$ cat config.mk
export PLATFORM = asap7
export DESIGN_NAME = usb_tx_nrzi_stuff_encoder_flat
export DESIGN_NICKNAME = d
export VERILOG_FILES = /design/src/rtl/usb_tx_nrzi_stuff_encoder_if.sv /design/src/rtl/usb_tx_nrzi_stuff_encoder.sv /design/src/flat_wrapper.sv
export SDC_FILE = /design/constraint.sdc
export NUM_CORES = 1
export LEC_CHECK = 0
export BUFFER_PORTS_ARGS = -buffer_cell BUFx3_ASAP7_75t_R
export CORE_ASPECT_RATIO = 2
export CORE_MARGIN = 2.5
export CORE_UTILIZATION = 45
export CORNER = BC
export CTS_BUF_LIST = BUFx8_ASAP7_75t_R
export DETAILED_ROUTE_END_ITERATION = 10
export PLACE_DENSITY = 0.69
export SLEW_MARGIN = 10
export SYNTH_ARGS = -nofsm -noshare
export SYNTH_HDL_FRONTEND = slang
export SYNTH_SLANG_ARGS = --single-unit
$ cat constraint.sdc
# times in ps, capacitances in fF
create_clock -name clk -period 295 [get_ports clk]
set_input_delay 29.5 -clock clk [delete_from_list [all_inputs] [get_ports clk]]
set_output_delay 29.5 -clock clk [all_outputs]
set_load 0.5 [all_outputs]
$ cat src/rtl/usb_tx_nrzi_stuff_encoder_if.sv
// Byte handshake between the TX packet/CRC logic and the USB line encoder.
interface usb_tx_nrzi_stuff_encoder_if;
   logic [7:0] tx_data;
   logic       tx_valid;
   logic       tx_last;
   logic       tx_ready;

   modport master (
      output tx_data,
      output tx_valid,
      output tx_last,
      input  tx_ready
   );

   modport slave (
      input  tx_data,
      input  tx_valid,
      input  tx_last,
      output tx_ready
   );
endinterface

$ cat src/rtl/usb_tx_nrzi_stuff_encoder.sv
// Full-speed USB TX line encoder: LSB-first serialiser with NRZI, bit stuffing and EOP.
// Bytes arrive through a one-deep holding register so consecutive bytes leave with no gap.
module usb_tx_nrzi_stuff_encoder #(
   parameter int CLKS_PER_BIT = 8,
   parameter int STUFF_LEN    = 6,
   parameter int EOP_SE0_BITS = 2
) (
   input  logic                        clk,
   input  logic                        n_rst,
   usb_tx_nrzi_stuff_encoder_if.slave  tx,
   output logic                        dplus_out,
   output logic                        dminus_out,
   output logic                        encode_busy,
   output logic                        tx_underrun
);
   localparam int CNT_W  = (CLKS_PER_BIT > 1) ? $clog2(CLKS_PER_BIT) : 1;
   localparam int ONES_W = $clog2(STUFF_LEN + 1);
   localparam int EOP_W  = (EOP_SE0_BITS > 1) ? $clog2(EOP_SE0_BITS) : 1;

   localparam logic [CNT_W-1:0]  BIT_LAST   = CNT_W'(CLKS_PER_BIT - 1);
   localparam logic [ONES_W-1:0] ONES_STUFF = ONES_W'(STUFF_LEN);
   localparam logic [EOP_W-1:0]  SE0_LAST   = EOP_W'(EOP_SE0_BITS - 1);

   localparam logic [2:0] IDLE    = 3'd0;
   localparam logic [2:0] SHIFT   = 3'd1;
   localparam logic [2:0] STUFF   = 3'd2;
   localparam logic [2:0] EOP_SE0 = 3'd3;
   localparam logic [2:0] EOP_J   = 3'd4;

   logic [2:0]        state, state_nxt;
   logic [CNT_W-1:0]  bit_cnt, bit_cnt_nxt;
   logic [2:0]        bit_idx, bit_idx_nxt, bit_idx_inc;
   logic [ONES_W-1:0] ones_cnt, ones_nxt;
   logic [EOP_W-1:0]  eop_cnt, eop_cnt_nxt;
   logic              hold_full, hold_full_nxt;
   logic [7:0]        hold_data, shift_reg;
   logic              hold_last, cur_last;
   logic              dplus_nxt, dminus_nxt, busy_nxt, underrun_nxt;
   logic              boundary, accept, load, send_bit, tx_bit, byte_end;

   // Run length of transmitted ones; any transmitted zero restarts it.
   function automatic logic [ONES_W-1:0] ones_after(input logic bit_val,
                                                    input logic [ONES_W-1:0] cnt);
      return bit_val ? cnt + 1'b1 : '0;
   endfunction

   assign boundary    = (bit_cnt == BIT_LAST);
   assign bit_idx_inc = bit_idx + 3'd1;
   assign accept      = tx.tx_valid & ~hold_full;
   assign tx.tx_ready = ~hold_full;

   always_comb begin
      state_nxt     = state;
      bit_cnt_nxt   = boundary ? '0 : bit_cnt + 1'b1;
      bit_idx_nxt   = bit_idx;
      ones_nxt      = ones_cnt;
      eop_cnt_nxt   = eop_cnt;
      hold_full_nxt = hold_full;
      dplus_nxt     = dplus_out;
      dminus_nxt    = dminus_out;
      busy_nxt      = encode_busy;
      underrun_nxt  = 1'b0;
      load          = 1'b0;
      send_bit      = 1'b0;
      tx_bit        = 1'b0;
      byte_end      = 1'b0;

      case (state)
         IDLE: begin
            bit_cnt_nxt = '0;
            ones_nxt    = '0;
            dplus_nxt   = 1'b1;
            dminus_nxt  = 1'b0;
            if (hold_full) begin
               load     = 1'b1;
               busy_nxt = 1'b1;
            end
         end
         SHIFT: begin
            if (boundary) begin
               if (ones_cnt == ONES_STUFF) begin
                  state_nxt  = STUFF;
                  dplus_nxt  = ~dplus_out;
                  dminus_nxt = ~dminus_out;
                  ones_nxt   = '0;
               end else if (bit_idx != 3'd7) begin
                  bit_idx_nxt = bit_idx_inc;
                  send_bit    = 1'b1;
                  tx_bit      = shift_reg[bit_idx_inc];
               end else begin
                  byte_end = 1'b1;
               end
            end
         end
         STUFF: begin
            if (boundary) begin
               if (bit_idx != 3'd7) begin
                  state_nxt   = SHIFT;
                  bit_idx_nxt = bit_idx_inc;
                  send_bit    = 1'b1;
                  tx_bit      = shift_reg[bit_idx_inc];
               end else begin
                  byte_end = 1'b1;
               end
            end
         end
         EOP_SE0: begin
            if (boundary) begin
               if (eop_cnt == SE0_LAST) begin
                  state_nxt  = EOP_J;
                  dplus_nxt  = 1'b1;
                  dminus_nxt = 1'b0;
               end else begin
                  eop_cnt_nxt = eop_cnt + 1'b1;
               end
            end
         end
         EOP_J: begin
            if (boundary) begin
               state_nxt = IDLE;
               busy_nxt  = 1'b0;
            end
         end
         default: begin
            state_nxt  = IDLE;
            busy_nxt   = 1'b0;
            dplus_nxt  = 1'b1;
            dminus_nxt = 1'b0;
         end
      endcase

      // A byte that ends with nothing queued either closes the packet or aborts it.
      if (byte_end) begin
         if (hold_full) begin
            load = 1'b1;
         end else begin
            state_nxt    = EOP_SE0;
            dplus_nxt    = 1'b0;
            dminus_nxt   = 1'b0;
            eop_cnt_nxt  = '0;
            ones_nxt     = '0;
            underrun_nxt = ~cur_last;
         end
      end

      if (load) begin
         state_nxt     = SHIFT;
         bit_idx_nxt   = 3'd0;
         hold_full_nxt = 1'b0;
         send_bit      = 1'b1;
         tx_bit        = hold_data[0];
      end else if (accept) begin
         hold_full_nxt = 1'b1;
      end

      // NRZI: a zero toggles J<->K, a one keeps the current level.
      if (send_bit) begin
         ones_nxt = ones_after(tx_bit, (state == IDLE) ? '0 : ones_cnt);
         if (!tx_bit) begin
            dplus_nxt  = ~dplus_nxt;
            dminus_nxt = ~dminus_nxt;
         end
      end
   end

   always_ff @(posedge clk or negedge n_rst) begin
      if (!n_rst) begin
         state       <= IDLE;
         bit_cnt     <= '0;
         bit_idx     <= 3'd0;
         ones_cnt    <= '0;
         eop_cnt     <= '0;
         hold_full   <= 1'b0;
         dplus_out   <= 1'b1;
         dminus_out  <= 1'b0;
         encode_busy <= 1'b0;
         tx_underrun <= 1'b0;
      end else begin
         state       <= state_nxt;
         bit_cnt     <= bit_cnt_nxt;
         bit_idx     <= bit_idx_nxt;
         ones_cnt    <= ones_nxt;
         eop_cnt     <= eop_cnt_nxt;
         hold_full   <= hold_full_nxt;
         dplus_out   <= dplus_nxt;
         dminus_out  <= dminus_nxt;
         encode_busy <= busy_nxt;
         tx_underrun <= underrun_nxt;
      end
   end

   // Byte storage is qualified by hold_full and the state, so it needs no reset.
   always_ff @(posedge clk) begin
      if (load) begin
         shift_reg <= hold_data;
         cur_last  <= hold_last;
      end
      if (accept) begin
         hold_data <= tx.tx_data;
         hold_last <= tx.tx_last;
      end
   end
endmodule

$ cat src/flat_wrapper.sv
// flat-port wrapper written by rule: the top's interface ports become plain ports
module usb_tx_nrzi_stuff_encoder_flat 
#(
   parameter int CLKS_PER_BIT = 8,
   parameter int STUFF_LEN    = 6,
   parameter int EOP_SE0_BITS = 2
)
  (clk, n_rst, dplus_out, dminus_out, encode_busy, tx_underrun, tx_tx_data, tx_tx_valid, tx_tx_last, tx_tx_ready);
  usb_tx_nrzi_stuff_encoder_if tx_i ();
  input  logic clk;
  input  logic n_rst;
  output logic dplus_out;
  output logic dminus_out;
  output logic encode_busy;
  output logic tx_underrun;
  input wire logic [$bits(tx_i.tx_data)-1:0] tx_tx_data;
  input wire logic [$bits(tx_i.tx_valid)-1:0] tx_tx_valid;
  input wire logic [$bits(tx_i.tx_last)-1:0] tx_tx_last;
  output wire logic [$bits(tx_i.tx_ready)-1:0] tx_tx_ready;
  assign tx_i.tx_data = tx_tx_data;
  assign tx_i.tx_valid = tx_tx_valid;
  assign tx_i.tx_last = tx_tx_last;
  assign tx_tx_ready = tx_i.tx_ready;
  usb_tx_nrzi_stuff_encoder #(.CLKS_PER_BIT(CLKS_PER_BIT), .STUFF_LEN(STUFF_LEN), .EOP_SE0_BITS(EOP_SE0_BITS)) u_core (.clk(clk), .n_rst(n_rst), .tx(tx_i), .dplus_out(dplus_out), .dminus_out(dminus_out), .encode_busy(encode_busy), .tx_underrun(tx_underrun));
endmodule
==> results of run 1 <==
[critical path, stage by stage (launching register included)]
cell and delay (ps):
DFFASRHQNx1 61, INVx2 13, OA211x2 29, OA211x2 29, AO21x1 27, AO32x1 32
OA211x2 30, AO21x2 18
[layout make-up]
type,count,share of cell area
clock inverters,2,0.00469
clock buffers,6,0.0338
tie cells,18,0.0254
multi-input cells,125,0.408
flip-flops and latches,35,0.379
inverters,15,0.0216
repair buffers,20,0.0559
well taps,76,0.0714
[placed cells by master (no fill, tap or decap)]
| cell | n |
|---|---|
| AND2x2 | 13 |
| AND3x1 | 22 |
| AO21x1 | 11 |
| AO21x2 | 2 |
| AO32x1 | 3 |
| AOI211x1 | 1 |
| AOI21x1 | 10 |
| BUFx2 | 1 |
| BUFx3 | 19 |
| BUFx8 | 6 |
| DFFASRHQNx1 | 18 |
| DFFHQNx1 | 17 |
| INVx1 | 14 |
| INVx2 | 1 |
| INVx3 | 2 |
| NAND2x1 | 14 |
| NAND2x2 | 1 |
| NOR2x1 | 5 |
| NOR3x1 | 1 |
| OA211x2 | 6 |
| OA21x2 | 16 |
| OAI21x1 | 1 |
| OAI22x1 | 2 |
| OR2x2 | 2 |
| OR3x1 | 7 |
| OR4x1 | 1 |
| TIEHIx1 | 18 |
| XNOR2x1 | 1 |
| XNOR2x2 | 4 |
| XOR2x1 | 1 |
| XOR2x2 | 1 |
[routing by layer]
metal | up-vias | part of all wire
M1 | 677 | -
M2 | 913 | 0.31
M3 | 52 | 0.60
M4 | 14 | 0.066
M5 | 0 | 0.024
M6 | 0 | 0
M7 | - | 0
[Yosys cell counts (all sizes together) (2+ instances only)]
master	instances	area (um^2)
NOR2	5	0.437
AND2	13	1.14
NAND2	15	1.37
BUF	7	0.642
OA211	6	0.700
AO32	3	0.350
OA21	16	1.63
AO21	13	1.17
XNOR2	5	0.816
INV	15	0.671
XOR2	2	0.335
OR2	2	0.175
DFFASRHQN	18	6.82
DFFHQN	17	4.96
AOI21	10	1.17
AND3	22	1.92
OR3	7	0.612
OAI22	2	0.292
[logic make-up after synthesis]
kind of cell	Yosys count
compound gates	52
other cells	1
simple gates	66
flops	35
buf+inv	22
xor+xnor	7
[metrics by stage]
stage | hold slack [ps] | cells | power [uW] | area [um^2]
floorplan | 3.71 | 200 | 765 | 26.6
global placement | 32.8 | 288 | 811 | 29.8
detailed placement | 32.7 | 288 | 813 | 29.8
CTS | 6.42 | 297 | 973 | 31.1
global route | 5.89 | 297 | 1000 | 31.1
finish | 6.49 | 297 | 968 | 31.1
[power breakdown]
group          internal (uW)  total [uW]  switching (uW)
Sequential               305         381            76.6
Clock                   95.2         161            65.4
Combinational            233         426             193
[worst max-delay path by stage]
stage               startpoint                 end  slack, ps  cells past startpoint
2_1_floorplan  u_core.state[1]    u_core.hold_full         72                      7
3_3_place_gp   u_core.state[0]  u_core.ones_cnt[2]         57                      7
3_5_place_dp   u_core.state[0]  u_core.ones_cnt[2]         54                      7
4_1_cts        u_core.state[0]  u_core.ones_cnt[2]         52                      7
5_1_grt        u_core.state[0]  u_core.ones_cnt[2]         43                      7
6_report       u_core.state[0]  u_core.ones_cnt[2]         50                      7
==> results by group, run 1 <==
Critical path
  – End of the worst register-to-register path: u_core.ones_cnt[2]
  – Setup crit end kind: flop
  – FF-to-FF setup slack: 50 ps
  – R2R Path Start: u_core.state[0]
  – CP startpoint kind: flop
  – CP Data Required Time: between 300 and 400 ps
  – CP Max Fanout: 9
  – CP Class: flop to flop
  – Cell count of the worst reg-to-reg path: 7
  – WP data arrival: 276 ps

STA
  – Final Skew: around 1.7 ps
  – Worst slew margin: 0.632
  – Worst setup margin: slightly above 50 ps
  – Max Slew Vio Count: 0
  – Final setup vio count: 0
  – RSZ-0062 raised after global routing: false
  – Final Cycle Share: 0.829
  – Final hold vios: 0
  – Setup TNS: 0 ps
  – Slew @ Worst Pin: 118 ps
  – Tmin final: around 240 ps
  – Max Freq: just over 4000 MHz

Synth
  – Ys flop type: DFFASRHQNx1
  – Largest family of logic cells by synthesized area: simple AND/OR/NAND/NOR gates
  – Simple-gate share of the synthesized area: 0.229
  – Count of state elements after synthesis: 35
  – Synth Instances: roughly 180
  – Sequential element share of the synthesized area: 0.456
  – Synthesized area: 25.8 um^2
  – Compound-Gate Fraction of Synth Area: 0.217
  – Yosys warning count: 1
  – Ys async rst share: 0.514
  – Yosys cell types: 31
  – Post-synthesis area per instance: around 0.14 um^2
  – Xor/xnor share of the synthesized area: 0.0446
  – Adder-Cell Fraction of Synth Area: 0

Outcome
  – Status: complete, no violations

Global routing
  – Vias in the first global route: between 1,500 and 2,000
  – Pin count of the biggest net entering global routing: 19
  – GRT Overall Usage: 0.0366
  – Grt M3 use: 0.0888
  – Gr busiest metal: M3
  – GRT M2 Usage: 0.0571
  – GR Layer Usage M4: 0.0175
  – First-pass GRT wire length: slightly below 800 um
  – GR Overflow Total: 0

Clock tree
  – Post-cts hold buffer count: 1
  – Resize count post-CTS: 0
  – Post-CTS Setup Inserts: 0
  – TritonCTS clock tree: done
  – CTS buffer count: 5
  – Clock Path Buffers: 2
  – Worst-path clk slew: roughly 12 ps
  – Worst skew pair latency: approximately 36 ps
  – CTS root buffer: BUFx8
  – H-tree Lvls: 2
  – Clock sink total: 35

Final layout
  – Layout fillers: 302
  – Max reg flops: 8
  – Share of cells above drive strength 1: 0.335
  – Fin util: 0.572
  – Reg area: 11.8 um^2
  – Multi-input gate area: 12.7 um^2
  – Area Overhead vs Synth: 20.3%
  – Final net count: around 230
  – Antenna cells: 0

Power and ir drop
  – Maximum vdd drop: between 10 and 15 mV
  – PD cells: just over 30,000 nW/um^2
  – Static Leak: approximately 0.017 uW

Place
  – Placer congestion estimate: ~0.51
  – I/O Buffers: 16
  – Setup slack at placement: 53.7 ps
  – HPWL after DPL: 383 um

Flow run
  – Max Cap Viol: 0

Die
  – Die Area: ~160 um^2
  – Core area: around 54 um^2
  – Die width: 10.4 um
  – IO Pins: 17
  – Core Rows: 38
  – Die Span Y: roughly 16 um
  – Initial core utilization: 0.475

Drt
  – DR iter-0 viols: between 40 and 50
  – Residual DRC: 0
  – Vias per cell: 5.58
  – Via count: ~1,700
  – Initial DRT Pass Iterations: 3
  – M3 wire len: approximately 280 um
  – ANT nets after route: 0
  – Detailed Route WL: 467 um
  – Routed length per placed instance: 1.57 um
  – M4 wire len: between 30 and 40 um
  – Wire length on M2: 145 um

Min path
  – Type of the worst min-delay path: input pin to async pin
(Power assumes the default switching activity.)
==> run 2: changes to the inputs <==
- PLACE_DENSITY: 0.69 -> 0.71
- clock period: 295 -> 200 ps (I/O delays scaled with it)
==> results by group, run 2 (synthesis gave the netlist of run 1 again) <==
Outcome
  – Status: finished, violations left
  – Failing checks: negative setup slack

Clock tree
  – Worst-path clk slew: 11 ps (about the same)
  – Worst skew pair latency: 36 ps (about the same)
  – CTS root buffer: BUFx8
  – TritonCTS clock tree: done
  – H-tree Lvls: 2 (unchanged)
  – Clock sink total: 35 (unchanged)
  – CTS buffer count: 5 (unchanged)
  – Clock Path Buffers: 2 (unchanged)

Power and ir drop
  – Maximum vdd drop: 17.2 mV (+49%)
  – Clk network pwr share: 0.148 (-0.018)
  – Switching Fraction: 0.335 (-0.0110)
  – Cell Int Power: 1050 uW (+66%)
  – Static Leak: 0.0221 uW (+27%)
  – Flop pwr share: 0.341 (-0.053)
  – Net Switching: 531 uW (+58%)
  – PD cells: 45,100 nW/um^2 (+45%)
  – Gate power share: 0.511 (+0.071)

Place
  – Placer congestion estimate: 0.510 (-0.37%)
  – Area after DPL: 32.3 um^2 (+8.5%)
  – Setup slack at placement: -8.38 ps (-62.1 ps)
  – I/O Buffers: 16 (unchanged)
  – HPWL after DPL: 405 um (+6.0%)

Die
  – Die Area: 163 um^2 (unchanged)
  – Initial core utilization: 0.475 (unchanged)
  – Die width: 10.4 um (unchanged)
  – Core Rows: 38 (unchanged)
  – Core area: 54.3 um^2 (unchanged)
  – Die Span Y: 15.7 um (unchanged)
  – IO Pins: 17 (unchanged)

Final layout
  – Most frequent cells in the layout: BUFx3 (43), AND3x1 (22), DFFASRHQNx1 (18), TIEHIx1 (18), DFFHQNx1 (17)
  – Max reg flops: 8 (unchanged)
  – Multi-input gate area: 12.9 um^2 (+1.8%)
  – Layout fillers: 279 (-7.6%)
  – Final Cell Area: 35.2 um^2 (+13%)
  – Most common cell after layout, fill and taps aside: BUFx3
  – Final net count: 275 (+19%)
  – Antenna cells: 0 (unchanged)
  – Area Overhead vs Synth: 36.2%
  – Reg area: 11.8 um^2 (unchanged)
  – Share of cells above drive strength 1: 0.443 (+0.108)

STA
  – Slew @ Worst Pin: 76.5 ps (-41.2 ps)
  – Final hold vios: 0 (unchanged)
  – Final Cycle Share: 1.05 (+0.221)
  – Final Skew: 1.75 ps (+0.0297 ps)
  – Worst setup margin: -10.1 ps (-60.5 ps)
  – Tmin final: 210 ps (-34.5 ps)
  – Max Freq: 4760 MHz (+16%)
  – Final setup vio count: 15 (+15)
  – Worst slew margin: 0.761 (+0.129)
  – Max Slew Vio Count: 0 (unchanged)
  – RSZ-0062 raised after global routing: true

Drt
  – Via count: 1,877 (+13%)
  – Detailed Route WL: 522 um (+12%)
  – Routed length per placed instance: 1.54 um (-2.4%)
  – Wire length on M2: 150 um (+3.4%)
  – Initial DRT Pass Iterations: 4 (+1)
  – Residual DRC: 0 (unchanged)
  – DR iter-0 viols: 25 (-43%)
  – ANT nets after route: 0 (unchanged)
  – M3 wire len: 311 um (+12%)
  – M4 wire len: 39 um (+26%)
  – Vias per cell: 5.52 (-0.99%)

Min path
  – Worst Hold Depth: 3
  – Worst hold start: tx_tx_data[3]
  – Min-Delay Endpoint: u_core.hold_data[3]
  – Type of the worst min-delay path: input pin to flop

Critical path
  – Setup crit end kind: flop
  – CP Class: flop to flop
  – WP data arrival: 232 ps (-44 ps)
  – CP Max Fanout: 3 (-6)
  – CP Data Required Time: 222 ps (-105 ps)
  – FF-to-FF setup slack: -10 ps (-60 ps)
  – CP startpoint kind: flop
  – R2R Path Start: u_core.ones_cnt[2]
  – End of the worst register-to-register path: u_core.dplus_out
  – Cell count of the worst reg-to-reg path: 8 (+1)

Global routing
  – GR Overflow Total: 0 (unchanged)
  – First-pass GRT wire length: 862 um (+11%)
  – Vias in the first global route: 1,903 (+17%)
  – Pin count of the biggest net entering global routing: 19 (unchanged)
  – GRT Overall Usage: 0.0410 (+0.00439)

Flow run
  – Max Cap Viol: 0 (unchanged)
-- run 2: changes by cell type in the layout (fill, tap and decap cells not counted) --
cell and change:
INVx3 -1, BUFx6f +5, BUFx3 +24, BUFx2 +14, AND2x4 +4, AND2x2 -4, INVx4 +1
-- run 2: cell type report --
cell class                      count  area share
Multi-Input combinational cell    125       0.367
Sequential cell                    35       0.335
Timing Repair Buffer               63       0.159
Tap cell                           76      0.0630
Clock buffer                        6      0.0299
Tie cell                           18      0.0224
Inverter                           15      0.0199
Clock inverter                      2     0.00373
-- run 2: timing repair --
action,in CTS,in global routing
endpoints found under the hold margin,28,0
pin swaps,6,2
hold buffers,14,0
cloned,1,0
setup buffers,3,0
endpoints found under the setup margin,10,18
gates resized for setup,3,4
-- run 2: how the worst max path moves through the flow --
stage,start,end
finish,u_core.ones_cnt[2],u_core.dplus_out
global route,u_core.ones_cnt[1],u_core.dplus_out
CTS,u_core.ones_cnt[1],u_core.ones_cnt[2]
detailed placement,u_core.state[0],u_core.ones_cnt[2]
global placement,u_core.state[0],u_core.dplus_out
floorplan,u_core.state[1],u_core.dplus_out
-- run 2: power by group through the flow --
stage / Combinational, uW / Sequential [uW] / Clock, uW
2_1_floorplan: 590 / 550 / 0
3_3_place_gp: 757 / 548 / 0
3_5_place_dp: 762 / 548 / 0
4_1_cts: 800 / 542 / 236
5_1_grt: 844 / 549 / 244
6_report: 809 / 541 / 234
-- run 2: critical path, stage by stage, from the launching register on --
cell         delay [ps]
DFFASRHQNx1          43
OR2x2                20
OA211x2              23
OA211x2              24
AO21x1               18
BUFx3                17
NAND2x2               9
AO21x2               22
XNOR2x1              17
-- run 2: layer usage --
| layer | vias up | track usage | part of all wire |
|---|---|---|---|
| M4 | 18 | 0.0190 | 0.075 |
| M7 | - | 0 | 0 |
| M3 | 61 | 0.0995 | 0.60 |
| M5 | 0 | 0.0176 | 0.040 |
| M2 | 1035 | 0.0605 | 0.29 |
| M6 | 0 | 0 | 0 |
| M1 | 763 | - | - |
-- run 2: metrics by stage --
step	util	TNS [ps]	power (uW)	hold slack, ps	cells
finish	0.647	-60.2	1580	9.79	340
global route	0.647	-156	1640	9.03	340
CTS	0.645	-47.2	1580	9.48	340
detailed placement	0.595	-59.9	1310	23.1	314
global placement	0.595	-29.1	1300	23.2	314
floorplan	-	-95.2	1140	-5.79	200
==> run 3: changes to the inputs <==
- ABC_AREA: default -> 1
- TNS_END_PERCENT: default -> 10
==> results by group, run 3 <==
Global routing
  – GRT Overall Usage: 0.0430 (+0.00196)
  – GR Overflow Total: 0 (unchanged)
  – Vias in the first global route: 2,083 (+9.5%)
  – Pin count of the biggest net entering global routing: 20 (+1)
  – First-pass GRT wire length: 967 um (+12%)

Synth
  – Ys flop type: DFFHQNx1
  – Ys async rst share: 0.500 (-0.0143)
  – Synth area leaders: DFFASRHQNx1 (22%), DFFHQNx1 (17%), NOR2x1 (8.9%), OAI21x1 (8.0%), AO21x1 (6.0%)
  – Post-synthesis area per instance: 0.137 um^2 (-2.7%)
  – Sequential element share of the synthesized area: 0.396 (-0.0601)
  – Synthesized area: 30.5 um^2 (+18%)
  – Dominant cell type by area after synthesis: DFFASRHQNx1
  – Synth Instances: 222 (+21%)
  – Top post-synthesis cells by count: NOR2x1 (31), INVx1 (25), AO21x1 (21), OAI21x1 (21), NAND2x1 (20)
  – Yosys cell types: 29 (-6.5%)
  – Top-count cell post-synth: NOR2x1
  – Top-area cell type share of the netlist area: 0.224 (-0.0404)
  – Count of state elements after synthesis: 36 (+2.9%)
  – Yosys warning count: 1 (unchanged)

Power and ir drop
  – Maximum vdd drop: 17.8 mV (+3.7%)
  – Net Switching: 681 uW (+28%)
  – Flop pwr share: 0.327 (-0.014)
  – Cell Int Power: 1020 uW (-3.2%)
  – PD cells: 43,100 nW/um^2 (-4.3%)
  – Gate power share: 0.548 (+0.037)
  – Switching Fraction: 0.401 (+0.0652)
  – Clk network pwr share: 0.125 (-0.023)
  – Static Leak: 0.0235 uW (+6.2%)

Final layout
  – Antenna cells: 0 (unchanged)
  – Most common cell after layout, fill and taps aside: BUFx3
  – Multi-input gate area: 15.8 um^2 (+23%)
  – Reg area: 12.1 um^2 (+2.5%)
  – Final net count: 316 (+15%)
  – Layout fillers: 349 (+25%)
  – Share of cells above drive strength 1: 0.348 (-0.0956)
  – Most frequent cells in the layout: BUFx3 (53), NOR2x1 (29), INVx1 (24)
  – Final Cell Area: 39.4 um^2 (+12%)
  – Area Overhead vs Synth: 29.4%

STA
  – Final Skew: 1.64 ps (-0.111 ps)
  – Slew @ Worst Pin: 62.5 ps (-14.0 ps)
  – Max Freq: 4970 MHz (+4.5%)
  – Max Slew Vio Count: 0 (unchanged)
  – Worst slew margin: 0.805 (+0.0438)
  – Tmin final: 201 ps (-8.99 ps)
  – RSZ-0062 raised after global routing: true
  – Final hold vios: 0 (unchanged)
  – Final Cycle Share: 1.01 (-0.0449)
  – Final setup vio count: 3 (-12)
  – Setup TNS: -1.87 ps (+58.3 ps)
  – Worst setup margin: -1.10 ps (+8.99 ps)

Die
  – Die Span Y: 16.6 um (+5.9%)
  – Die width: 10.8 um (+4.5%)
  – Initial core utilization: 0.465 (-0.0105)
  – IO Pins: 17 (unchanged)
  – Core area: 65.5 um^2 (+21%)
  – Core Rows: 42 (+11%)
  – Die Area: 180 um^2 (+11%)

Critical path
  – CP Class: flop to flop
  – CP Max Fanout: 8 (+5)
  – CP startpoint: u_core.bit_idx[0]
  – WP data arrival: 224 ps (-9 ps)
  – R2R Path Start: u_core.bit_idx[0]
  – CP Data Required Time: 222 ps (about the same)
  – CP startpoint kind: flop
  – Setup crit end kind: flop

Clock tree
  – Worst-path clk slew: 11 ps (about the same)
  – Clock sink total: 36 (+2.9%)
  – CTS root buffer: BUFx8
  – H-tree Lvls: 2 (unchanged)
  – TritonCTS clock tree: done
  – Clock Path Buffers: 2 (unchanged)
  – CTS buffer count: 5 (unchanged)
  – Worst skew pair latency: 36 ps (about the same)

Drt
  – Residual DRC: 0 (unchanged)
  – Vias per cell: 5.20 (-5.9%)
  – Wire length on M2: 165 um (+10%)
  – M4 wire len: 31 um (-21%)
  – Routed length per placed instance: 1.51 um (-1.7%)
  – ANT nets after route: 0 (unchanged)
  – M3 wire len: 371 um (+19%)
  – Via count: 2,021 (+7.7%)
  – Detailed Route WL: 587 um (+12%)
  – Top Layer Used: M5
  – Initial DRT Pass Iterations: 2 (-2)
  – DR iter-0 viols: 16 (-36%)

Place
  – HPWL after DPL: 466 um (+15%)
  – I/O Buffers: 16 (unchanged)
  – Area after DPL: 36.8 um^2 (+14%)
  – Placer congestion estimate: 0.500 (-1.9%)

Flow run
  – Max Cap Viol: 0 (unchanged)

Outcome
  – Status: finished, violations left
  – Failing checks: negative setup slack

Min path
  – Type of the worst min-delay path: input pin to async pin
## run 3: cell types whose count changed after synthesis, sizes merged, moves of 4 or more
cell	change
NOR2	+28
OAI21	+20
INV	+15
OA21	-14
AND3	-11
AO21	+10
NAND2	+9
AND2	-8
NAND3	+7
OR3	-7
OA211	-5
AOI21	-4
XNOR2	-4
## run 3: cell type report
| type | instances | area share |
|---|---|---|
| Clock buffer | 5 | 0.0222 |
| Clock inverter | 3 | 0.00370 |
| Inverter | 30 | 0.0374 |
| Multi-Input combinational cell | 146 | 0.401 |
| Sequential cell | 36 | 0.306 |
| Tap cell | 84 | 0.0621 |
| Tie cell | 18 | 0.0200 |
| Timing Repair Buffer | 67 | 0.147 |
## run 3: kinds of logic after synthesis
logic type / share of synthesized area
compound gates: 0.191
xor+xnor: 0.0326
buf+inv: 0.0914
flops: 0.396
other cells: 0.00144
simple gates: 0.288
## run 3: final timing paths
path                                       end  slack [ps]  depth (start not counted)
max                          u_core.dminus_out          -1                          7
min                         u_core.ones_cnt[0]         0.7                          3
max reg2reg                  u_core.dminus_out          -1                          7
min reg2reg                u_core.shift_reg[4]          36                          1
max in group asynchronous     u_core.hold_full         158                          4
min in group clk           u_core.hold_data[4]           8                          3
## run 3: critical path, stage by stage (launching register included)
cell         delay, ps
DFFASRHQNx1         52
BUFx3               27
XOR2x2              29
OAI21x1             10
NAND3x1             12
NAND3x1             18
NAND3x2             20
XOR2x1              18
## run 3: through the flow
stage | hold WS, ps | power [uW] | instances | setup slack, ps | util
after floorplan | -5.79 | 1300 | 239 | -7.07 | -
after global placement | 23.4 | 1440 | 363 | -3.09 | 0.561
after detailed placement | 23.1 | 1450 | 363 | -3.74 | 0.561
after CTS | 0.253 | 1690 | 388 | -0.907 | 0.598
after global routing | 0.462 | 1760 | 389 | -7.32 | 0.602
final | 0.730 | 1700 | 389 | -1.10 | 0.602
## run 3: power groups by stage
stage | Sequential (uW) | Clock, uW | Combinational (uW)
after floorplan | 547 | 0 | 748
after global placement | 564 | 0 | 879
after detailed placement | 565 | 0 | 888
after CTS | 557 | 213 | 924
after global routing | 564 | 222 | 975
final | 556 | 212 | 932
## run 3: routing by layer
| metal | vias up | global-route usage |
|---|---|---|
| M7 | - | 0 |
| M6 | 0 | 0 |
| M5 | 0 | 0.0172 |
| M4 | 13 | 0.0175 |
| M3 | 41 | 0.108 |
| M2 | 1119 | 0.0611 |
| M1 | 848 | - |
## run 3: repair_timing
item                       CTS  global route
resized for setup            1             5
cloned                       0             1
pin swaps                    4             6
setup endpoints to repair    4            17
setup buffers                5             0
hold buffers                12             0
hold endpoints to repair    27             0
